File: src/rtl/serial_byte_loader.sv
`default_nettype none
// ============================================================================
// Module   : serial_byte_loader
// Function : Assembles a framed serial bit stream into a byte and drives it,
//            with a fixed-length store strobe, into a downstream byte store.
// Revision : 1.0 - initial release
// ============================================================================
module serial_byte_loader #(
  parameter int LSB_FIRST    = 1,
  parameter int STORE_CYCLES = 2
) (
  input  logic       clk,
  input  logic       reset_n,
  input  logic       start,
  input  logic       bit_in,
  input  logic       bit_valid,
  input  logic       abort,
  output logic [7:0] data,
  output logic       store,
  output logic       busy,
  output logic       done,
  output logic [7:0] byte_count
);

  typedef enum logic [1:0] {
    ST_IDLE  = 2'd0,
    ST_SHIFT = 2'd1,
    ST_STORE = 2'd2
  } state_t;

  localparam logic [3:0] C_STORE_LEN = 4'(STORE_CYCLES);

  state_t     state_q,      state_d;
  logic [7:0] shift_q,      shift_d;
  logic [2:0] bit_cnt_q,    bit_cnt_d;
  logic [3:0] store_cnt_q,  store_cnt_d;
  logic [7:0] data_q,       data_d;
  logic       store_q,      store_d;
  logic       busy_q,       busy_d;
  logic       done_q,       done_d;
  logic [7:0] byte_count_q, byte_count_d;

  logic [7:0] shift_next;

  generate
    if (LSB_FIRST != 0) begin : g_lsb_first
      assign shift_next = {bit_in, shift_q[7:1]};
    end else begin : g_msb_first
      assign shift_next = {shift_q[6:0], bit_in};
    end
  endgenerate

  always_comb begin
    state_d      = state_q;
    shift_d      = shift_q;
    bit_cnt_d    = bit_cnt_q;
    store_cnt_d  = store_cnt_q;
    data_d       = data_q;
    store_d      = store_q;
    busy_d       = busy_q;
    done_d       = 1'b0;
    byte_count_d = byte_count_q;

    case (state_q)
      ST_IDLE: begin
        if (start) begin
          state_d   = ST_SHIFT;
          busy_d    = 1'b1;
          bit_cnt_d = 3'd0;
          shift_d   = 8'h00;
        end
      end

      ST_SHIFT: begin
        // abort wins over a coincident bit, even the 8th one
        if (abort) begin
          state_d   = ST_IDLE;
          busy_d    = 1'b0;
          bit_cnt_d = 3'd0;
          shift_d   = 8'h00;
        end else if (bit_valid) begin
          shift_d   = shift_next;
          bit_cnt_d = bit_cnt_q + 3'd1;
          if (bit_cnt_q == 3'd7) begin
            data_d      = shift_next;
            store_d     = 1'b1;
            store_cnt_d = 4'd1;
            state_d     = ST_STORE;
          end
        end
      end

      ST_STORE: begin
        if (store_cnt_q >= C_STORE_LEN) begin
          store_d      = 1'b0;
          done_d       = 1'b1;
          byte_count_d = byte_count_q + 8'd1;
          state_d      = ST_IDLE;
          busy_d       = 1'b0;
        end else begin
          store_cnt_d = store_cnt_q + 4'd1;
        end
      end

      default: begin
        state_d = ST_IDLE;
        busy_d  = 1'b0;
        store_d = 1'b0;
      end
    endcase
  end

  always_ff @(posedge clk) begin
    if (!reset_n) begin
      state_q      <= ST_IDLE;
      shift_q      <= 8'h00;
      bit_cnt_q    <= 3'd0;
      store_cnt_q  <= 4'd0;
      data_q       <= 8'h00;
      store_q      <= 1'b0;
      busy_q       <= 1'b0;
      done_q       <= 1'b0;
      byte_count_q <= 8'h00;
    end else begin
      state_q      <= state_d;
      shift_q      <= shift_d;
      bit_cnt_q    <= bit_cnt_d;
      store_cnt_q  <= store_cnt_d;
      data_q       <= data_d;
      store_q      <= store_d;
      busy_q       <= busy_d;
      done_q       <= done_d;
      byte_count_q <= byte_count_d;
    end
  end

  assign data       = data_q;
  assign store      = store_q;
  assign busy       = busy_q;
  assign done       = done_q;
  assign byte_count = byte_count_q;

endmodule
`default_nettype wire

File: config.mk
export PLATFORM = ihp-sg13g2
export DESIGN_NAME = serial_byte_loader
export DESIGN_NICKNAME = d
export VERILOG_FILES = /design/src/rtl/serial_byte_loader.sv
export SDC_FILE = /design/constraint.sdc
export NUM_CORES = 1
export LEC_CHECK = 0
export BUFFER_PORTS_ARGS = -buffer_cell sg13g2_buf_2
export CORE_ASPECT_RATIO = 0.7
export CORE_MARGIN = 25
export CORE_UTILIZATION = 25
export CTS_CLUSTER_DIAMETER = 100
export DETAILED_ROUTE_END_ITERATION = 6
export MAX_ROUTING_LAYER = Metal4
export SYNTH_ARGS = -nofsm -noshare
export SYNTH_HDL_FRONTEND = slang
export SYNTH_SLANG_ARGS = --single-unit
File: constraint.sdc
create_clock -name clk -period 1.1 [get_ports clk]
set_input_delay 0.22 -clock clk [delete_from_list [all_inputs] [get_ports clk]]
set_output_delay 0.22 -clock clk [all_outputs]
set_load 0.005 [all_outputs]
# == Word-level counts from Yosys, hierarchy flattened ==
# Index checks and enable logic that the tools add are counted.
# op_classes
add_sub_neg,3
n_mul,0
n_div,0
n_lt_le_gt_ge,1
n_eq_ne,12
shifts,0
muxes,28
bitwise_logic,2
n_reduce_logical,11
# op_table
cell,n
two-way mux 8 bit,3
two-way mux 4 bit,4
case mux 8 bit (2 select lines),1
inequality test 2 bit (second input constant),7
two-way mux 2 bit,5
AND reduction 5 bit,2
two-way mux 3 bit,3
adder 8 x 1 -> 8 bit (second input constant),1
case mux 4 bit (2 select lines),1
AND reduction 4 bit,2
two-way mux 1 bit,7
inequality test 3 bit (second input constant),2
case mux 1 bit (3 select lines),2
case mux 2 bit (3 select lines),1
case mux 3 bit (2 select lines),1
AND reduction 3 bit,2
adder 4 x 1 -> 4 bit (second input constant),1
greater-or-equal comparator 4 x 2 -> 1 bit (second input constant),1
AND reduction 2 bit,2
nonzero test 2 bit,2
adder 3 x 1 -> 3 bit (second input constant),1
== test 3 bit (second input constant),1
== test 2 x 1 -> 1 bit (second input constant),1
== test 2 bit (second input constant),1
2 further kinds,3
# word_totals
ff_bits,36
latchBits,0
ramBits,0
mem_bits_ro,0
input_bits,6
wordCells,66
mem_count,0

# == Depth between registers and ports, before layout ==
# Gate-level depths: netlist of run 1.
# logic_depth
word_depth,5
depth_mapped,6

# == Worst setup path before layout of run 1 ==
# OpenSTA, ideal clock, no wires.
# synth_path
kind,input to register
startpoint,in bit_valid
endpoint,"reg data_q[5], in the netlist data[5]"
setup_time_ns,0.127
arrival_time_ns,0.827
required_ns,0.973
slack_ns,0.146
stages,5
n_path_buf,1
path_cell_list,nand4_1 -> nor3_2 -> buf_8 -> nand2_2 -> a21oi_2
# synth_between
elab_chain_len,1
# synth_rtl
element,line,source
start: declaration,16,"input logic bit_valid,"
AND reduction 4 bit (no source line),-,
end signal: assignment,129,data_q <= data_d;
end: declaration,37,"logic [7:0] data_q, data_d;"
# No other way between the ends.
# A chain may end at the register's enable or synchronous reset.

# == Worst setup path after layout of run 1 ==
# layout_path
startpoint,reg bit_cnt_q[2]
endpoint,"reg data_q[3], in the netlist data[3]"
# layout_between
elab_chain_len,2
# layout_rtl
element,line,source
start: declaration,35,"logic [2:0] bit_cnt_q, bit_cnt_d;"
start signal: assignment,127,bit_cnt_q <= bit_cnt_d;
== test 3 bit,84,if (bit_cnt_q == 3'd7) begin
AND reduction 4 bit (no source line),-,
# No other way between the ends.

==> impl_metrics.tcl, run 1 <==
set metrics [dict create \
    dieHeight_um 144 \
    min_period_ps 993 \
    antenna_found_initial 0 \
    drc 0 \
    clk_pin_slew_ps 40 \
    wl_per_cell_um 20.2 \
    cts_buffer_depth 2 \
    numCtsBuffers 9 \
    finalWorstSetupSlack_ps 107 \
    overflow 0 \
    yosysTopAreaCellShare_pct 54.9 \
    critical_path_class "register to register" \
    start_util_pct 25.9 \
    cp-start-kind "register" \
    worst_pin_slew_ps 249 \
    fillers 824 \
    setup_tns_ps 0 \
    regArea_sq_mm 0.00172 \
    synth_area_leaders "dfrbpq_1 (55%), nor2_1 (3.9%), nand2b_1 (3.8%)" \
    p_per_area_mw_per_mm2 659 \
    netlist_area_sq_mm 0.00312 \
    ioPinCount 25 \
    drt-metal2-wl_mm 2.40 \
    chipWidth_um 184 \
    clock_latency_ps 220 \
    areaGrowthSynthToFinish_pct 21.4 \
    wl_mm 5.29 \
    syn_inst 181 \
    portBuffers 24 \
    grt_max_degree 9 \
    cp_data_required_time_ps 1210 \
    hold_viol_final 0 \
    core-area_sq_mm 0.0121 \
    ant_nets 0 \
    rsz0062_at_grt "yes" \
    vias 1319 \
    ir_worst_vdd_mv 4.05 \
    max_freq_ghz 1.01 \
    drtPass1Iterations 4 \
    cts_root_buf "buf_4" \
    maxSlewViolCount 0 \
    row_count 24 \
    yosysWarningCount 1 \
    power_mw 2.50 \
    cts_sinks 35 \
    min_path_type "primary input to register" \
    die_area_sq_mm 0.0264 \
    drtIter0Drc 36 \
    final_nets 265 \
    yosysSeqAreaShare_pct 54.9 \
    taps 0 \
    cp.arrival_ps 1100 \
    synth.distinct_cells 27 \
    place_congestion 0.615 \
    grtUsageTotal_pct 4.09 \
    wl_metal4_um 4 \
    post-route-period-util_pct 90.3 \
    drive_gt1_share_pct 24.0 \
    syn_avg_cell_area_sq_um 17.3 \
    setup-violations-final 0 \
    cap_violations 0 \
    finClkSkew_ps 3.23 \
    hold_ws_ps 177 \
    via_per_inst 5.03 \
    slew_headroom_pct 90.1 \
    placedCellCount 247 \
    multiInputGateArea_sq_mm 0.00122 \
    antenna_cells 0 \
    leakage_nw 526 \
    metal3_length_mm 2.88 \
    cp-end-kind "register" \
    pre_cts_slack_ps -13.7 \
    cp_max_fo 8 \
    grt_pass1_wl_mm 8.42 \
    dp_hpwl_mm 4.18 \
    cts_tree "built" \
    run_status "finished, final reports clean" \
    drv_fanout 0 \
    grt_pass1_vias 1471 \
    synth_top_area_cell "dfrbpq_1" \
    htree_levels 3 \
    ys_ff_latch 35 \
    fin_cells 262 \
]
## worst paths after layout
| check | start | end | slack [ps] | depth (start not counted) |
|---|---|---|---|---|
| min | bit_in | data[7] | 180 | 3 |
| min reg2reg | store_cnt_q[3] | store_cnt_q[3] | 280 | 1 |
| max | bit_cnt_q[2] | data[3] | 110 | 5 |
| max reg2reg | bit_cnt_q[2] | data[3] | 110 | 5 |
## layout make-up
cell class	count	share of cell area (%)
flip-flops and latches	35	45.3
multi-input cells	120	32.2
repair buffers	39	9.00
tie cells	35	6.70
clock buffers	9	3.44
inverters	19	2.73
clock inverters	5	0.718
## logic make-up (layout without fill, tap and decap cells)
family | Yosys count | in the layout | synth area share (%)
xor gates and xnor gates | 7 | 7 | 3.25
buffers and inverters | 25 | 72 | 5.87
DFF | 35 | 35 | 54.9
other | 1 | 35 | 0.232
and+or+nand+nor | 83 | 83 | 25.2
AOI/OAI and AO/OA | 30 | 30 | 10.6
## cell usage in the layout, fill, tap and decap left out, drive strengths merged, types with 3 or more instances in the layout
cell type,count
nor2b,3
tiehi,35
nand2b,15
nor4,4
nand3,4
nand2,21
o21ai,12
buf,48
a21oi,13
nor3,9
and2,6
dfrbpq,35
nor2,17
a22oi,3
xnor2,7
inv,24
nand4,3
## state kept, by name, summed over array words and instances (netlist names)
register / cells
byte_count: 8
data: 8
shift_q: 7
store_cnt_q: 4
bit_cnt_q: 3
state_q: 2
busy: 1
done: 1
store: 1
## stage by stage
step	util, %	area (sq um)
2_1_floorplan	-	3370
3_3_place_gp	30.0	3620
3_5_place_dp	30.0	3620
4_1_cts	31.3	3780
5_1_grt	31.4	3790
6_report	31.4	3790
## Yosys cell counts
| cell | n |
|---|---|
| nor2_1 | 17 |
| buf_8 | 2 |
| buf_1 | 2 |
| inv_1 | 19 |
| a21oi_2 | 8 |
| a21o_1 | 1 |
| nor4_2 | 1 |
| a221oi_1 | 1 |
| o21ai_1 | 12 |
| nand3_1 | 4 |
| nand4_1 | 3 |
| and3_1 | 1 |
| a21oi_1 | 5 |
| nand2_1 | 13 |
| nand2b_2 | 2 |
| nor3_1 | 4 |
| dfrbpq_1 | 35 |
| a22oi_1 | 3 |
| nand2_2 | 8 |
| nor2b_1 | 3 |
| tiehi | 1 |
| xnor2_1 | 7 |
| nand2b_1 | 13 |
| and2_1 | 6 |
| nor4_1 | 3 |
| nor3_2 | 5 |
| buf_2 | 2 |
## power by group
group | switching (mW) | total (mW) | internal (mW)
Clock | 0.301 | 0.614 | 0.313
Combinational | 0.0786 | 0.129 | 0.0506
Sequential | 0.0131 | 1.76 | 1.74
## worst max-delay path: stages (launching register included)
cell      delay [ps]
dfrbpq_1         220
nand4_1          170
nor3_2           150
buf_2            180
nand2b_1         110
a21oi_2           50
## layer usage
metal   global-route usage, %  part of all wire, %  vias to the layer above
Metal1                      -                    -                      741
Metal2                   6.09                   45                      576
Metal3                   5.64                   55                        2
Metal4                      0                0.076                        0
Metal5                      -                    0                        -
## repair_timing
action | in CTS | in global routing
setup buffers | 0 | 1
hold endpoints to repair | 0 | 0
resized for setup | 0 | 2
hold buffers | 0 | 0
endpoints found under the setup margin | 0 | 15
No activity file was read; power rests on OpenSTA's default activity.
==> run 2, diff against run 1 <==
--- a/config.mk
+++ b/config.mk
@@ -7,7 +7,7 @@
 export LEC_CHECK = 0
 export BUFFER_PORTS_ARGS = -buffer_cell sg13g2_buf_2
 export CORE_ASPECT_RATIO = 0.7
-export CORE_MARGIN = 25
+export CORE_MARGIN = 24
 export CORE_UTILIZATION = 25
 export CTS_CLUSTER_DIAMETER = 100
 export DETAILED_ROUTE_END_ITERATION = 6
==> constraint.sdc (replaced) <==
create_clock -name clk -period 1.1 [get_ports clk]
set_input_delay 0.22 -clock clk [delete_from_list [all_inputs] [get_ports clk]]
set_output_delay 0.22 -clock clk [all_outputs]
set_load 0.1 [all_outputs]
==> run 2 against run 1 <==
Global-route usage up 0.060 points. Worst setup slack better by 2.5 ps. Core utilization up 0.19 points. Non-clock buffer count unchanged. Total power up 1.1%. Critical path type unchanged. Cell count unchanged. Fmax up 0.26%. Critical endpoint is now shift_q[4]. Die area down 2.5%. Routed wire length up 1.5%. Clock skew about the same. Via count down 0.83%. Critical path depth unchanged.
==> impl_metrics.tcl, run 2 (same netlist as run 1, synthesis figures left out) <==
set metrics [dict create \
    run_status "finished, final reports clean" \
    vias 1308 \
    cts_buffer_depth 2 \
    cpPeakStageDelay_ps 230 \
    ioPinCount 25 \
    drc 0 \
    dp_hpwl_mm 4.12 \
    portBuffers 24 \
    cp_data_required_time_ps 1190 \
    drtPass1Iterations 4 \
    finClkSkew_ps 3.64 \
    cp.arrival_ps 1090 \
    min_path_type "primary input to register" \
    final_nets 265 \
    max_freq_ghz 1.01 \
    post-route-period-util_pct 90.1 \
    p_per_area_mw_per_mm2 660 \
    areaGrowthSynthToFinish_pct 22.5 \
    final_util_pct 31.6 \
    htree_levels 3 \
    slew_headroom_pct 90.6 \
    chipWidth_um 182 \
    taps 0 \
    worst_pin_slew_ps 236 \
    cts_sinks 35 \
    overflow 0 \
    row_count 24 \
    die_area_sq_mm 0.0257 \
    ant_nets 0 \
    start_util_pct 25.8 \
    worst_path_dominant_cell_family "simple AND/OR/NAND/NOR gates" \
    maxSlewViolCount 0 \
    use_metal2_pct 6.41 \
    grt_pass1_vias 1377 \
    path_buf_inv 1 \
    grt_max_degree 9 \
    gr-usage-metal4_pct 0 \
    final_common_cell "tiehi" \
    drv_fanout 0 \
    numCtsBuffers 9 \
    post-cts-setup-buffers 0 \
    leakage_nw 527 \
    min_period_ps 991 \
    cap_violations 0 \
    wl_mm 5.37 \
    antenna_found_initial 0 \
    dpl-instance-area_sq_mm 0.00367 \
    drtIter0Drc 79 \
    ir_worst_vdd_mv 4.05 \
    hold_viol_final 0 \
    via_per_inst 4.99 \
    place_congestion 0.588 \
    core-area_sq_mm 0.0121 \
    setup_tns_ps 0 \
    clock_latency_ps 230 \
    antenna_cells 0 \
    cts_tree "built" \
    grt_pass1_wl_mm 8.37 \
    metal3_usage_pct 5.56 \
    cp-start-kind "register" \
    cp_max_fo 8 \
    cts_root_buf "buf_4" \
    clk_pin_slew_ps 40 \
    crit_chain "nor2b_1 -> a221oi_1 -> nand2b_1 -> buf_2 -> o21ai_1" \
    wl_per_cell_um 20.5 \
    rsz0062_at_grt "no" \
    grt.busiest_layer "Metal2" \
    dieHeight_um 142 \
    crit_slowest_cell "dfrbpq_2" \
    final_cell_mix "tiehi (35), dfrbpq_1 (28), buf_2 (28)" \
    power_mw 2.53 \
    design_area_sq_mm 0.00383 \
    grtUsageTotal_pct 4.15 \
    critical_path_class "register to register" \
    drive_gt1_share_pct 26.7 \
    setup-violations-final 0 \
    cp-end-kind "register" \
]
## run 2: changes by cell type in the layout (fill, tap and decap cells not counted)
cell | before | now
buf_4 | 10 | 9
dfrbpq_1 | 34 | 28
buf_1 | 10 | 9
dfrbpq_2 | 1 | 7
buf_8 | 0 | 2
## run 2: final cells by class
class	instances	area, sq um
fill	820	8280
sequential	35	1730
multi-input combinational	120	1220
timing repair buffer	39	367
tie	35	254
clock buffer	9	131
inverter	19	103
clock inverter	5	27.2
## run 2: power breakdown
| part | total (mW) | switching, mW | internal, mW |
|---|---|---|---|
| sequential | 1.76 | 0.0130 | 1.74 |
| combinational | 0.148 | 0.0973 | 0.0505 |
| clock | 0.622 | 0.309 | 0.313 |
| total | 2.53 | 0.419 | 2.11 |
## run 2: tightest hold or removal path, stage by stage
cell and delay, ps:
buf_2 70, nand2_2 30, a21oi_2 40
## run 2: final timing paths
path / slack, ps / start / endpoint / cells past startpoint
setup / recovery: 110 / state_q[0] / shift_q[4] / 5
hold / removal: 170 / bit_in / data[7] / 3
setup reg to reg: 110 / state_q[0] / shift_q[4] / 5
hold reg to reg: 280 / store_cnt_q[2] / store_cnt_q[2] / 1
## run 2: repair_timing
action | 4_1_cts | 5_1_grt
endpoints found under the setup margin | 0 | 9
hold buffers | 0 | 0
gates resized for setup | 0 | 1
## run 2: layer usage
metal | routed length (um) | vias to the layer above | share of wire [%]
Metal1 | - | 742 | -
Metal2 | 2700 | 551 | 50
Metal3 | 2610 | 15 | 49
Metal4 | 65 | 0 | 1.2
Metal5 | 0 | - | 0
## run 2: per-stage QoR
step	hold slack, ps	setup slack, ps	instances
after floorplan	264	63.1	215
after global placement	277	64.2	248
after detailed placement	277	44.1	248
after CTS	152	47.6	262
after global routing	146	1.79	262
final	166	109	262
==> run 3, diff against run 2 <==
--- a/config.mk
+++ b/config.mk
@@ -12,6 +12,7 @@
 export CTS_CLUSTER_DIAMETER = 100
 export DETAILED_ROUTE_END_ITERATION = 6
 export MAX_ROUTING_LAYER = Metal4
+export PLACE_DENSITY = 0.4
 export SYNTH_ARGS = -nofsm -noshare
 export SYNTH_HDL_FRONTEND = slang
 export SYNTH_SLANG_ARGS = --single-unit
==> run 3 against run 2 <==
Register-to-register slack about the same. Sequential power hardly changed. Total power grew 1.7%. Sequential share of layout area down 0.49 points. Core utilization is 0.34 points higher. Die area did not move. Routed wire length decreased by 0.43%. Critical path type unchanged. Critical endpoint is now data[0]. Largest cell class unchanged. Largest power group unchanged.
==> impl_metrics.tcl, run 3 (same netlist as run 1, synthesis figures left out) <==
set metrics [dict create \
    crit_path_frequent_cell "buf_8" \
    wl_mm 5.35 \
    rsz0062_at_grt "no" \
    dpl-instance-area_sq_mm 0.00370 \
    regArea_sq_mm 0.00173 \
    antenna_cells 0 \
    final_util_pct 32.0 \
    drtIter0Drc 35 \
    cp.arrival_ps 1090 \
    cts_tree "built" \
    final_cell_mix "tiehi (35), dfrbpq_1 (28), buf_2 (26)" \
    dp_hpwl_mm 4.11 \
    cp_max_fo 8 \
    dieHeight_um 142 \
    grt.busiest_layer "Metal2" \
    min_path_type "primary input to register" \
    cp-start-kind "register" \
    cp-end-kind "register" \
    cap_violations 0 \
    p_switching_mw 0.441 \
    p_int_mw 2.13 \
    fillers 834 \
    cts_root_buf "buf_4" \
    ir_worst_vdd_mv 8.08 \
    use_metal2_pct 6.32 \
    hold_end "shift_q[7]" \
    taps 0 \
    clk_pin_slew_ps 50 \
    hold_ws_ps 172 \
    antenna_found_initial 0 \
    hold_viol_final 0 \
    cp_data_required_time_ps 1200 \
    finClkSkew_ps 5.91 \
    p_per_area_mw_per_mm2 664 \
    gr-usage-metal4_pct 0 \
    htree_levels 3 \
    min_period_ps 981 \
    critical_path_class "register to register" \
    portBuffers 24 \
    swShare_pct 17.1 \
    worst_pin_slew_ps 280 \
    p_clk_share_pct 25.8 \
    design_area_sq_mm 0.00387 \
    chipWidth_um 182 \
    drtPass1Iterations 3 \
    ioPinCount 25 \
    final_common_cell "tiehi" \
    pre_cts_slack_ps 39.6 \
    via_per_inst 4.81 \
    die_area_sq_mm 0.0257 \
    multiInputGateArea_sq_mm 0.00122 \
    grtUsageTotal_pct 4.27 \
    post-route-period-util_pct 89.2 \
    grt_pass1_wl_mm 8.69 \
    cpPeakStageDelay_ps 230 \
    whs_path_depth 3 \
    run_status "finished, final reports clean" \
    hold_buffers 0 \
    r2r_start "bit_cnt_q[1]" \
    setup-violations-final 0 \
    vias 1280 \
    slew_headroom_pct 88.8 \
    drive_gt1_share_pct 25.9 \
    start_util_pct 25.8 \
    p_comb_share_pct 5.8 \
    power_frac_seq_pct 68.3 \
    core-area_sq_mm 0.0121 \
    cts_buffer_depth 2 \
    areaGrowthSynthToFinish_pct 23.9 \
    crit_slowest_cell "dfrbpq_1" \
    min_from "bit_in" \
    numCtsBuffers 9 \
    maxSlewViolCount 0 \
    metal3_usage_pct 5.93 \
    grt_max_degree 9 \
    r2r_end "data[0]" \
    final_nets 267 \
    ant_nets 0 \
    clock_latency_ps 220 \
    setup_tns_ps 0 \
    drc 0 \
    max_freq_ghz 1.02 \
    grt_pass1_vias 1394 \
    regToRegSetupSlack_ps 120 \
    finalWorstSetupSlack_ps 119 \
    cts_sinks 35 \
    reg2reg_depth 6 \
    drv_fanout 0 \
    place_congestion 0.594 \
    row_count 24 \
    wl_per_cell_um 20.1 \
    crit_chain "nand4_1 -> nor3_2 -> buf_8 -> buf_8 -> nand2b_1 -> a21oi_2" \
    leakage_nw 522 \
    overflow 0 \
]
==> run 3: cell count changes in the layout (fill, tap and decap cells not counted), sizes merged <==
cell | before | now
buf | 48 | 52
==> run 3: worst max path at each step <==
| stage | startpoint | end | slack, ps | cells past startpoint |
|---|---|---|---|---|
| 6_report | bit_cnt_q[1] | data[0] | 120 | 6 |
| 5_1_grt | state_q[0] | shift_q[2] | 7 | 5 |
| 4_1_cts | state_q[0] | shift_q[3] | 50 | 5 |
| 3_5_place_dp | bit_valid | data[0] | 40 | 7 |
| 3_3_place_gp | state_q[0] | shift_q[4] | 40 | 5 |
| 2_1_floorplan | byte_count[0] | byte_count[7] | 60 | 4 |
==> run 3: per-layer routing <==
layer	up-vias	routed length, um	part of all wire [%]
Metal5	-	0	0
Metal4	0	0	0
Metal3	0	2800	52
Metal2	531	2550	48
Metal1	749	-	-
==> run 3: metrics by stage <==
stage	power (mW)	std cells
floorplan	1.89	215
global placement	1.93	250
detailed placement	1.93	250
CTS	2.61	266
global route	2.70	266
finish	2.57	266
==> run 3: power by group through the flow <==
stage / clock, mW / sequential, mW / combinational (mW)
final: 0.664 / 1.76 / 0.150
after global routing: 0.771 / 1.76 / 0.169
after CTS: 0.704 / 1.75 / 0.152
after detailed placement: 0 / 1.78 / 0.151
after global placement: 0 / 1.78 / 0.153
after floorplan: 0 / 1.79 / 0.105
==> run 3: worst max-delay path: cells and delay by family (launching register included) <==
kind / cells / cell delay [ps]
AOI/OAI and AO/OA: 1 / 50
buffers and inverters: 2 / 200
DFF: 1 / 230
and+or+nand+nor: 3 / 380
==> run 3: area by class of cell <==
cell class	count	share of cell area (%)
sequential	35	44.6
clock buffer	11	3.75
inverter	19	2.67
clock inverter	5	0.703
timing repair buffer	41	10.2
tie	35	6.56
multi-input combinational	120	31.5
==> run 3: repair_timing <==
item | in CTS | in global routing
endpoints found under the setup margin | 0 | 7
setup buffers | 0 | 0
gates resized for setup | 0 | 1
